## src/rtl/microcode_pkg.sv

```systemverilog
// Shared definitions for the microcode sequencer of the 8-bit bus computer.
// Contents: control-word width, control-bit indices (HLT_B = bit 15 down to FI_B = bit 0),
// opcode values, and a helper that turns a bit index into a one-hot control word.
package microcode_pkg;

  localparam int unsigned CTRL_W = 16;

  // Control-word bit positions
  localparam int unsigned HLT_B = 15;
  localparam int unsigned MI_B  = 14;
  localparam int unsigned RI_B  = 13;
  localparam int unsigned RO_B  = 12;
  localparam int unsigned IO_B  = 11;
  localparam int unsigned II_B  = 10;
  localparam int unsigned AI_B  = 9;
  localparam int unsigned AO_B  = 8;
  localparam int unsigned EO_B  = 7;
  localparam int unsigned SU_B  = 6;
  localparam int unsigned BI_B  = 5;
  localparam int unsigned OI_B  = 4;
  localparam int unsigned CE_B  = 3;
  localparam int unsigned CO_B  = 2;
  localparam int unsigned J_B   = 1;
  localparam int unsigned FI_B  = 0;

  // Opcodes
  localparam int unsigned OP_NOP = 0;
  localparam int unsigned OP_LDA = 1;
  localparam int unsigned OP_ADD = 2;
  localparam int unsigned OP_SUB = 3;
  localparam int unsigned OP_STA = 4;
  localparam int unsigned OP_LDI = 5;
  localparam int unsigned OP_JMP = 6;
  localparam int unsigned OP_JC  = 7;
  localparam int unsigned OP_JZ  = 8;
  localparam int unsigned OP_OUT = 14;
  localparam int unsigned OP_HLT = 15;

  function automatic logic [CTRL_W-1:0] cbit(input int unsigned b);
    return CTRL_W'(1) << b;
  endfunction

endpackage

```

## src/rtl/microcode_rom.sv

```systemverilog
// Combinational microcode decoder: (opcode, step, carry flag, zero flag) -> control word.
// Ports:
//   opcode_i  OPCODE_WIDTH-bit opcode from the IR
//   step_i    current T-state
//   carry_i   registered carry flag
//   zero_i    registered zero flag
//   ctrl_o    16-bit control word (HLT = bit 15 ... FI = bit 0)
module microcode_rom
  import microcode_pkg::*;
#(
  parameter int unsigned OPCODE_WIDTH = 4,
  parameter int unsigned MAX_STEPS    = 5,
  parameter int unsigned STEP_W       = 3
) (
  input  logic [OPCODE_WIDTH-1:0] opcode_i,
  input  logic [STEP_W-1:0]       step_i,
  input  logic                    carry_i,
  input  logic                    zero_i,
  output logic [CTRL_W-1:0]       ctrl_o
);

  logic [31:0] op;
  logic [31:0] t;

  always_comb begin
    ctrl_o = '0;
    op     = 32'(opcode_i);
    t      = 32'(step_i);
    // Steps beyond the configured depth never issue anything
    if (t < MAX_STEPS) begin
      case (t)
        0: ctrl_o = cbit(CO_B) | cbit(MI_B);
        1: ctrl_o = cbit(RO_B) | cbit(II_B) | cbit(CE_B);
        2: begin
          case (op)
            OP_LDA, OP_ADD, OP_SUB, OP_STA: ctrl_o = cbit(IO_B) | cbit(MI_B);
            OP_LDI: ctrl_o = cbit(IO_B) | cbit(AI_B);
            OP_JMP: ctrl_o = cbit(IO_B) | cbit(J_B);
            OP_JC:  ctrl_o = carry_i ? (cbit(IO_B) | cbit(J_B)) : '0;
            OP_JZ:  ctrl_o = zero_i ? (cbit(IO_B) | cbit(J_B)) : '0;
            OP_OUT: ctrl_o = cbit(AO_B) | cbit(OI_B);
            OP_HLT: ctrl_o = cbit(HLT_B);
            default: ctrl_o = '0;
          endcase
        end
        3: begin
          case (op)
            OP_LDA:         ctrl_o = cbit(RO_B) | cbit(AI_B);
            OP_ADD, OP_SUB: ctrl_o = cbit(RO_B) | cbit(BI_B);
            OP_STA:         ctrl_o = cbit(AO_B) | cbit(RI_B);
            default:        ctrl_o = '0;
          endcase
        end
        4: begin
          case (op)
            OP_ADD:  ctrl_o = cbit(EO_B) | cbit(AI_B) | cbit(FI_B);
            OP_SUB:  ctrl_o = cbit(EO_B) | cbit(AI_B) | cbit(SU_B) | cbit(FI_B);
            default: ctrl_o = '0;
          endcase
        end
        default: ctrl_o = '0;
      endcase
    end
  end

endmodule

```

## src/rtl/microcode_sequencer.sv

```systemverilog
// Control unit for the 8-bit bus computer: instruction register, T-step counter, flags
// register and halt latch around the microcode_rom decoder.
// Optional feature (macro MICROCODE_SEQUENCER_EARLY_END_EN): when defined, an all-zero control
// word at step >= 2 restarts the fetch on that step_en instead of idling to MAX_STEPS-1.
// Ports:
//   clk         system clock
//   rst_n       synchronous active-low reset
//   step_en     one-cycle advance strobe; state only moves while it is high
//   bus_in      shared bus value (loaded into IR on II)
//   carry_in    ALU carry (captured on FI)
//   zero_in     ALU zero (captured on FI)
//   ctrl        combinational control word (HLT = bit 15 ... FI = bit 0)
//   ir_bus_out  IR operand, zero-extended
//   step        current T-state
//   halted      halt latched
module microcode_sequencer
  import microcode_pkg::*;
#(
  parameter int unsigned DATA_WIDTH   = 8,
  parameter int unsigned OPCODE_WIDTH = 4,
  parameter int unsigned MAX_STEPS    = 5,
  localparam int unsigned STEP_W      = (MAX_STEPS > 1) ? $clog2(MAX_STEPS) : 1
) (
  input  logic                  clk,
  input  logic                  rst_n,
  input  logic                  step_en,
  input  logic [DATA_WIDTH-1:0] bus_in,
  input  logic                  carry_in,
  input  logic                  zero_in,
  output logic [CTRL_W-1:0]     ctrl,
  output logic [DATA_WIDTH-1:0] ir_bus_out,
  output logic [STEP_W-1:0]     step,
  output logic                  halted
);

  localparam int unsigned OPERAND_W = DATA_WIDTH - OPCODE_WIDTH;

  logic [DATA_WIDTH-1:0] ir_q, ir_d;
  logic [STEP_W-1:0]     step_q, step_d;
  logic [1:0]            flags_q, flags_d;  // {carry, zero}
  logic                  halted_q, halted_d;
  logic [CTRL_W-1:0]     rom_ctrl;

  microcode_rom #(
    .OPCODE_WIDTH (OPCODE_WIDTH),
    .MAX_STEPS    (MAX_STEPS),
    .STEP_W       (STEP_W)
  ) u_rom (
    .opcode_i (ir_q[DATA_WIDTH-1 -: OPCODE_WIDTH]),
    .step_i   (step_q),
    .carry_i  (flags_q[1]),
    .zero_i   (flags_q[0]),
    .ctrl_o   (rom_ctrl)
  );

  // Reset presents the T0 word immediately so the bus is never driven by stale microcode
  always_comb begin
    ctrl = rom_ctrl;
    if (!rst_n) begin
      ctrl = cbit(CO_B) | cbit(MI_B);
    end else if (halted_q) begin
      ctrl = cbit(HLT_B);
    end
  end

  always_comb begin
    ir_d     = ir_q;
    step_d   = step_q;
    flags_d  = flags_q;
    halted_d = halted_q;
    if (step_en && !halted_q) begin
      if (rom_ctrl[II_B]) ir_d = bus_in;
      if (rom_ctrl[FI_B]) flags_d = {carry_in, zero_in};
      if (rom_ctrl[HLT_B]) begin
        halted_d = 1'b1;
      end else begin
`ifdef MICROCODE_SEQUENCER_EARLY_END_EN
        if ((rom_ctrl == '0) && (32'(step_q) >= 2)) begin
          step_d = '0;
        end else if (step_q == STEP_W'(MAX_STEPS - 1)) begin
          step_d = '0;
        end else begin
          step_d = step_q + 1'b1;
        end
`else
        if (step_q == STEP_W'(MAX_STEPS - 1)) begin
          step_d = '0;
        end else begin
          step_d = step_q + 1'b1;
        end
`endif
      end
    end
  end

  always_ff @(posedge clk) begin
    if (!rst_n) begin
      ir_q     <= '0;
      step_q   <= '0;
      flags_q  <= '0;
      halted_q <= 1'b0;
    end else begin
      ir_q     <= ir_d;
      step_q   <= step_d;
      flags_q  <= flags_d;
      halted_q <= halted_d;
    end
  end

  assign ir_bus_out = {{OPCODE_WIDTH{1'b0}}, ir_q[OPERAND_W-1:0]};
  assign step       = step_q;
  assign halted     = halted_q;

endmodule
```

## config.mk

```make
export PLATFORM = asap7
export DESIGN_NAME = microcode_sequencer
export DESIGN_NICKNAME = d
export VERILOG_FILES = /design/src/rtl/microcode_pkg.sv /design/src/rtl/microcode_rom.sv /design/src/rtl/microcode_sequencer.sv
export SDC_FILE = /design/constraint.sdc
export NUM_CORES = 1
export LEC_CHECK = 0
export ABC_CLOCK_PERIOD_IN_PS = 810
export BUFFER_PORTS_ARGS = -buffer_cell BUFx4_ASAP7_75t_R
export CORE_UTILIZATION = 45
export CORNER = WC
export CTS_BUF_LIST = BUFx4_ASAP7_75t_R BUFx8_ASAP7_75t_R
export DETAILED_ROUTE_END_ITERATION = 8
export GPL_TIMING_DRIVEN = 0
export PLACE_DENSITY = 0.72
export SETUP_SLACK_MARGIN = 40.0
export SLEW_MARGIN = 5
export SYNTH_ARGS = -nofsm -noshare
export SYNTH_HDL_FRONTEND = slang
export SYNTH_HIERARCHICAL = 1
export SYNTH_MINIMUM_KEEP_SIZE = 0
export SYNTH_SLANG_ARGS = --single-unit
```

## constraint.sdc

```tcl
# times in ps, capacitances in fF
create_clock -name clk -period 810 [get_ports clk]
set_input_delay 40.5 -clock clk [delete_from_list [all_inputs] [get_ports clk]]
set_output_delay 40.5 -clock clk [all_outputs]
set_load 1 [all_outputs]
```

==> impl_metrics.toml, run 1 <==
[logic_synthesis]
avgSynthCellArea_um2 = 0.112
synthArstFlopShare = 0
yosys-top-cells-area = "DFFHQNx1, BUFx6f, AND3x1"
synth_seq_cells = 14
ys_seq_area_frac = 0.232
synth_top_cell_area_share = 0.232
netlist_area_um2 = 17.6
synth.most_common_cell = "INVx1"
ys_warn_count = 33
post_synth_num_cell_types = 28
synthTopCellsByCount = "INVx1, AND3x1, AO21x1"
syn-instance-count = 158
yosysTopAreaCell = "DFFHQNx1"
synth_ff_type = "DFFHQNx1"

[hold_path]
min_path_cells = 2
worstHoldStart = "step_en"
hold_end = "halted"
holdCritPathClass = "in2reg"

[die]
top_level_ports = 41
die_w_um = 8.26
start_util = 0.478
row_count = 22
chipHeight_um = 8.26
fp.coreArea_um2 = 36.9
dieArea_um2 = 68.2

[drt]
viasPerCell = 5.63
drt-pass1-iter-count = 3
wl_per_cell_um = 1.41
drc = 0
ant_nets = 0
first_iter_violations = 9
wl_um = 344
num_vias = 1374

[job]
maxCapViolCount = 0

[status]
status = "complete, no violations"

[grt]
use_m2 = 0.132
grt_use_total = 0.0656
grt_pass1_vias = 1387
grt_use_m3 = 0.136
gr-usage-m4 = 0.0276
grt-ovfl-total = 0
grt_pass1_wl_um = 580
busiest_layer = "M3"
grt_max_degree = 11

[final_layout]
drive_above_1_share = 0.485
antenna_cells = 0
fin_nets = 215
post-route-util = 0.624
area_delta_synth_final_pct = 30.6

[clocking]
cts_inserted_buffers = 3
ctsRootBufferMaster = "BUFx4"
clk_pin_slew_ps = 26
cts_buffer_depth = 2
cts_resized = 0
cts_setup_buffers = 0
cts_tree = "built"
clock_latency_ps = 70
h-tree-depth = 1
cts_hold_buf = 0
numClockSinks = 14

[setup_path]
reg2reg_setup_slack_ps = 332
end_kind = "primary output"
reg2reg_depth = 9
r2r-end = "ir_q[5]"
timing.rr.start = "step[1]"
start_kind = "flip-flop"
crit_arrival_ps = 498
required_ps = 770
path_max_fanout = 9
worstSetupPathType = "reg2out"

[sta]
grt_setup_unrepaired = "no"
hold_viol = 0
fin_crit_sh = 0.665
setup_viol_count_final = 0
slew_violations = 0
skew_ps = 3.37
tns_ps = 0
tightest_slew_ps = 104
min_period_ps = 539
fmaxAchievable_ghz = 1.86
maxSlewHeadroom = 0.673

[place]
io_buffers = 36
detailed_place_hpwl_um = 279
gp_congestion = 0.502

[pwr]
p_leak_nw = 407
cellPowerDensity_nw_per_um2 = 1840
ir_drop_mv = 0.553
p_total_w = 0.0000424
## power by group
| group | internal (W) | total, W | switching [W] |
|---|---|---|---|
| Clock | 0.00000522 | 0.0000102 | 0.00000497 |
| Combinational | 0.00000839 | 0.0000146 | 0.00000586 |
| Sequential | 0.0000172 | 0.0000176 | 0.000000399 |
## state kept, by name, indices dropped and copies added, names as in the netlist
register and count:
ir_q 8, step 3, flags_q 2, halted 1
## through the flow
| step | instances | setup WS (ps) | cell area [µm²] | hold slack, ps |
|---|---|---|---|---|
| 2_1_floorplan | 161 | 363 | 17.8 | 57.7 |
| 3_3_place_gp | 241 | 335 | 22.7 | 96.3 |
| 3_5_place_dp | 241 | 331 | 22.7 | 98.3 |
| 4_1_cts | 244 | 272 | 23.0 | 20.7 |
| 5_1_grt | 244 | 258 | 23.0 | 19.8 |
| 6_report | 244 | 271 | 23.0 | 20.9 |
## final cells by class
class | count | area (µm²)
plain buffers | 31 | 3.47
repair buffers | 36 | 3.67
clock buffers | 3 | 0.306
multi-input cells | 88 | 8.98
well taps | 44 | 1.28
flip-flops and latches | 14 | 4.08
tie cells | 4 | 0.175
fillers | 222 | 13.9
inverters | 24 | 1.05
## per-layer routing
| metal | wire length (µm) | vias to the layer above |
|---|---|---|
| M7 | 0 | - |
| M6 | 0 | 0 |
| M5 | 14 | 0 |
| M4 | 26 | 19 |
| M3 | 167 | 58 |
| M2 | 135 | 702 |
| M1 | - | 595 |
## critical path, stage by stage (launching register included)
cell	delay [ps]
DFFHQNx1	109
INVx1	72
INVx1	52
AND3x1	45
AO32x1	50
BUFx2	30
AO21x1	30
BUFx4	40
## cell usage in the layout (no fill, tap or decap), drive strengths merged
master,instances
XNOR2,1
OR4,2
XOR2,1
AND3,22
AOI21,2
NOR2,4
AO21,18
AND4,4
NAND2,5
OA31,1
AND5,2
OA21,4
OR3,2
OAI21,1
AO22,1
INV,24
DFFHQN,14
AO32,1
TIELO,4
BUF,70
OA211,12
AND2,5
## logic make-up after synthesis
group                     synth area share
AOI/OAI and AO/OA                    0.240
xor gates and xnor gates            0.0190
buffers and inverters                0.256
DFF                                  0.232
other                              0.00248
and+or+nand+nor                      0.251
## worst max path at each step
stage               startpoint       end  slack [ps]  cells after the start
detailed placement     step[1]   ir_q[2]         331                      9
finish                 step[0]  ctrl[14]         271                      7
CTS                    step[0]  ctrl[14]         272                      7
global route           step[0]   ctrl[7]         258                      7
global placement       step[1]   ir_q[1]         335                      9
floorplan              step[1]   ir_q[1]         363                      9
Power figures use the tool's default switching activity.
==> inputs of run 2 (changes only) <==
--- a/config.mk
+++ b/config.mk
@@ -5,14 +5,14 @@
 export SDC_FILE = /design/constraint.sdc
 export NUM_CORES = 1
 export LEC_CHECK = 0
-export ABC_CLOCK_PERIOD_IN_PS = 810
+export ABC_CLOCK_PERIOD_IN_PS = 450
 export BUFFER_PORTS_ARGS = -buffer_cell BUFx4_ASAP7_75t_R
 export CORE_UTILIZATION = 45
 export CORNER = WC
 export CTS_BUF_LIST = BUFx4_ASAP7_75t_R BUFx8_ASAP7_75t_R
 export DETAILED_ROUTE_END_ITERATION = 8
 export GPL_TIMING_DRIVEN = 0
-export PLACE_DENSITY = 0.72
+export PLACE_DENSITY = 0.74
 export SETUP_SLACK_MARGIN = 40.0
 export SLEW_MARGIN = 5
 export SYNTH_ARGS = -nofsm -noshare
==> constraint.sdc (replaced) <==
# times in ps, capacitances in fF
create_clock -name clk -period 450 [get_ports clk]
set_input_delay 22.5 -clock clk [delete_from_list [all_inputs] [get_ports clk]]
set_output_delay 22.5 -clock clk [all_outputs]
set_load 1 [all_outputs]
==> impl_metrics.toml, run 2 (synthesis results as in run 1) <==
[setup_path]
worstSetupStartpoint = "ir_q[4]"
path_max_fanout = 7
worstSetupPathType = "reg2out"
timing.rr.start = "step[1]"
required_ps = 428
start_kind = "flip-flop"
crit_arrival_ps = 413
end_kind = "primary output"

[drt]
wl_per_cell_um = 1.44
drt-pass1-iter-count = 2
first_iter_violations = 12
viasPerCell = 5.68
wl_um = 381
ant_nets = 0
num_vias = 1499
drc = 0

[final_layout]
instances_no_fill = 264
antenna_cells = 0
regMostFlops = "ir_q"
fin_nets = 234
area_delta_synth_final_pct = 45.7
largest_register_ffs = 8
final_cell_area_um2 = 25.7
final_common_cell = "BUFx4"
drive_above_1_share = 0.605
final_cell_mix = "BUFx4, BUFx2, BUFx6f, AND3x1, AO21x1"

[sta]
fin_crit_sh = 0.968
tightest_slew_ps = 65.2
min_period_ps = 436
tns_ps = 0
maxSlewHeadroom = 0.796
hold_viol = 0
fmaxAchievable_ghz = 2.30
grt_setup_unrepaired = "yes"
skew_ps = 3.29
setup_viol_count_final = 0
slew_violations = 0

[pwr]
ir_drop_mv = 1.35
cellPowerDensity_nw_per_um2 = 3430
p_leak_nw = 479

[place]
detailed_place_hpwl_um = 287
postPlaceCellArea_um2 = 22.8
dp.cells = 241
gp_congestion = 0.505
io_buffers = 36

[clocking]
cts_tree = "built"
ctsRootBufferMaster = "BUFx4"
clk_pin_slew_ps = 29
cts_inserted_buffers = 3
cts_buffer_depth = 2
clock_latency_ps = 71
h-tree-depth = 1
numClockSinks = 14

[grt]
use_m2 = 0.142
grt_pass1_wl_um = 630
gr-usage-m4 = 0.0264
grt_pass1_vias = 1462
grt-ovfl-total = 0
busiest_layer = "M3"
grt_max_degree = 11
grt_use_total = 0.0716
grt_use_m3 = 0.156

[die]
row_count = 22
start_util = 0.478
chipHeight_um = 8.26
die_w_um = 8.26
dieArea_um2 = 68.2
fp.coreArea_um2 = 36.9
top_level_ports = 41

[job]
maxCapViolCount = 0

[status]
status = "complete, no violations"

[hold_path]
holdCritPathClass = "in2reg"
worstHoldStart = "step_en"
==> run 2: routing by layer <==
metal,vias to the layer above,routed length [µm]
M5,0,13
M3,89,188
M4,20,35
M6,0,0
M1,633,-
M2,757,144
M7,-,0
==> run 2: final timing paths <==
| path | to | slack, ps | cells after the start |
|---|---|---|---|
| max | ctrl[11] | 14 | 8 |
| min | halted | 3 | 2 |
| max reg2reg | ir_q[4] | 56 | 10 |
| min reg2reg | step[2] | 132 | 3 |
==> run 2: per-stage QoR <==
| stage | hold WS, ps | setup WS (ps) | util | total power [W] |
|---|---|---|---|---|
| CTS | 2.77 | 15.6 | 0.674 | 0.0000862 |
| finish | 3.24 | 14.5 | 0.696 | 0.0000882 |
| global route | 1.91 | 4.79 | 0.696 | 0.0000906 |
| floorplan | 39.7 | 45.6 | - | 0.0000522 |
| global placement | 80.4 | 19.7 | 0.619 | 0.0000587 |
| detailed placement | 81.1 | 15.8 | 0.619 | 0.0000591 |
==> run 2: report_power, final <==
| group | switching (W) | internal (W) | total [W] |
|---|---|---|---|
| sequential | 0.000000537 | 0.0000309 | 0.0000315 |
| clock | 0.00000977 | 0.0000152 | 0.0000250 |
| combinational | 0.0000125 | 0.0000188 | 0.0000317 |
==> run 2: cell type report <==
class / instances / area [µm²]
Tap cell: 44 / 1.28
Sequential cell: 14 / 4.08
Timing Repair Buffer: 55 / 5.50
Buffer: 31 / 3.62
Multi-Input combinational cell: 88 / 9.33
Fill cell: 211 / 11.2
Inverter: 24 / 1.21
Clock buffer: 4 / 0.481
Tie cell: 4 / 0.175
==> run 2: repair_timing <==
item | CTS | global route
pin swaps | 3 | 9
setup endpoints to repair | 27 | 22
resized for setup | 17 | 21
hold buffers | 0 | 0
setup buffers | 16 | 3
==> run 2: critical path, cell delays in order (launching register included) <==
cell and delay, ps:
DFFHQNx1 76, INVx1 20, BUFx6f 33, OR3x1 46, AO21x1 33, OA211x2 54, BUFx6f 27, AND3x1 25
BUFx4f 27
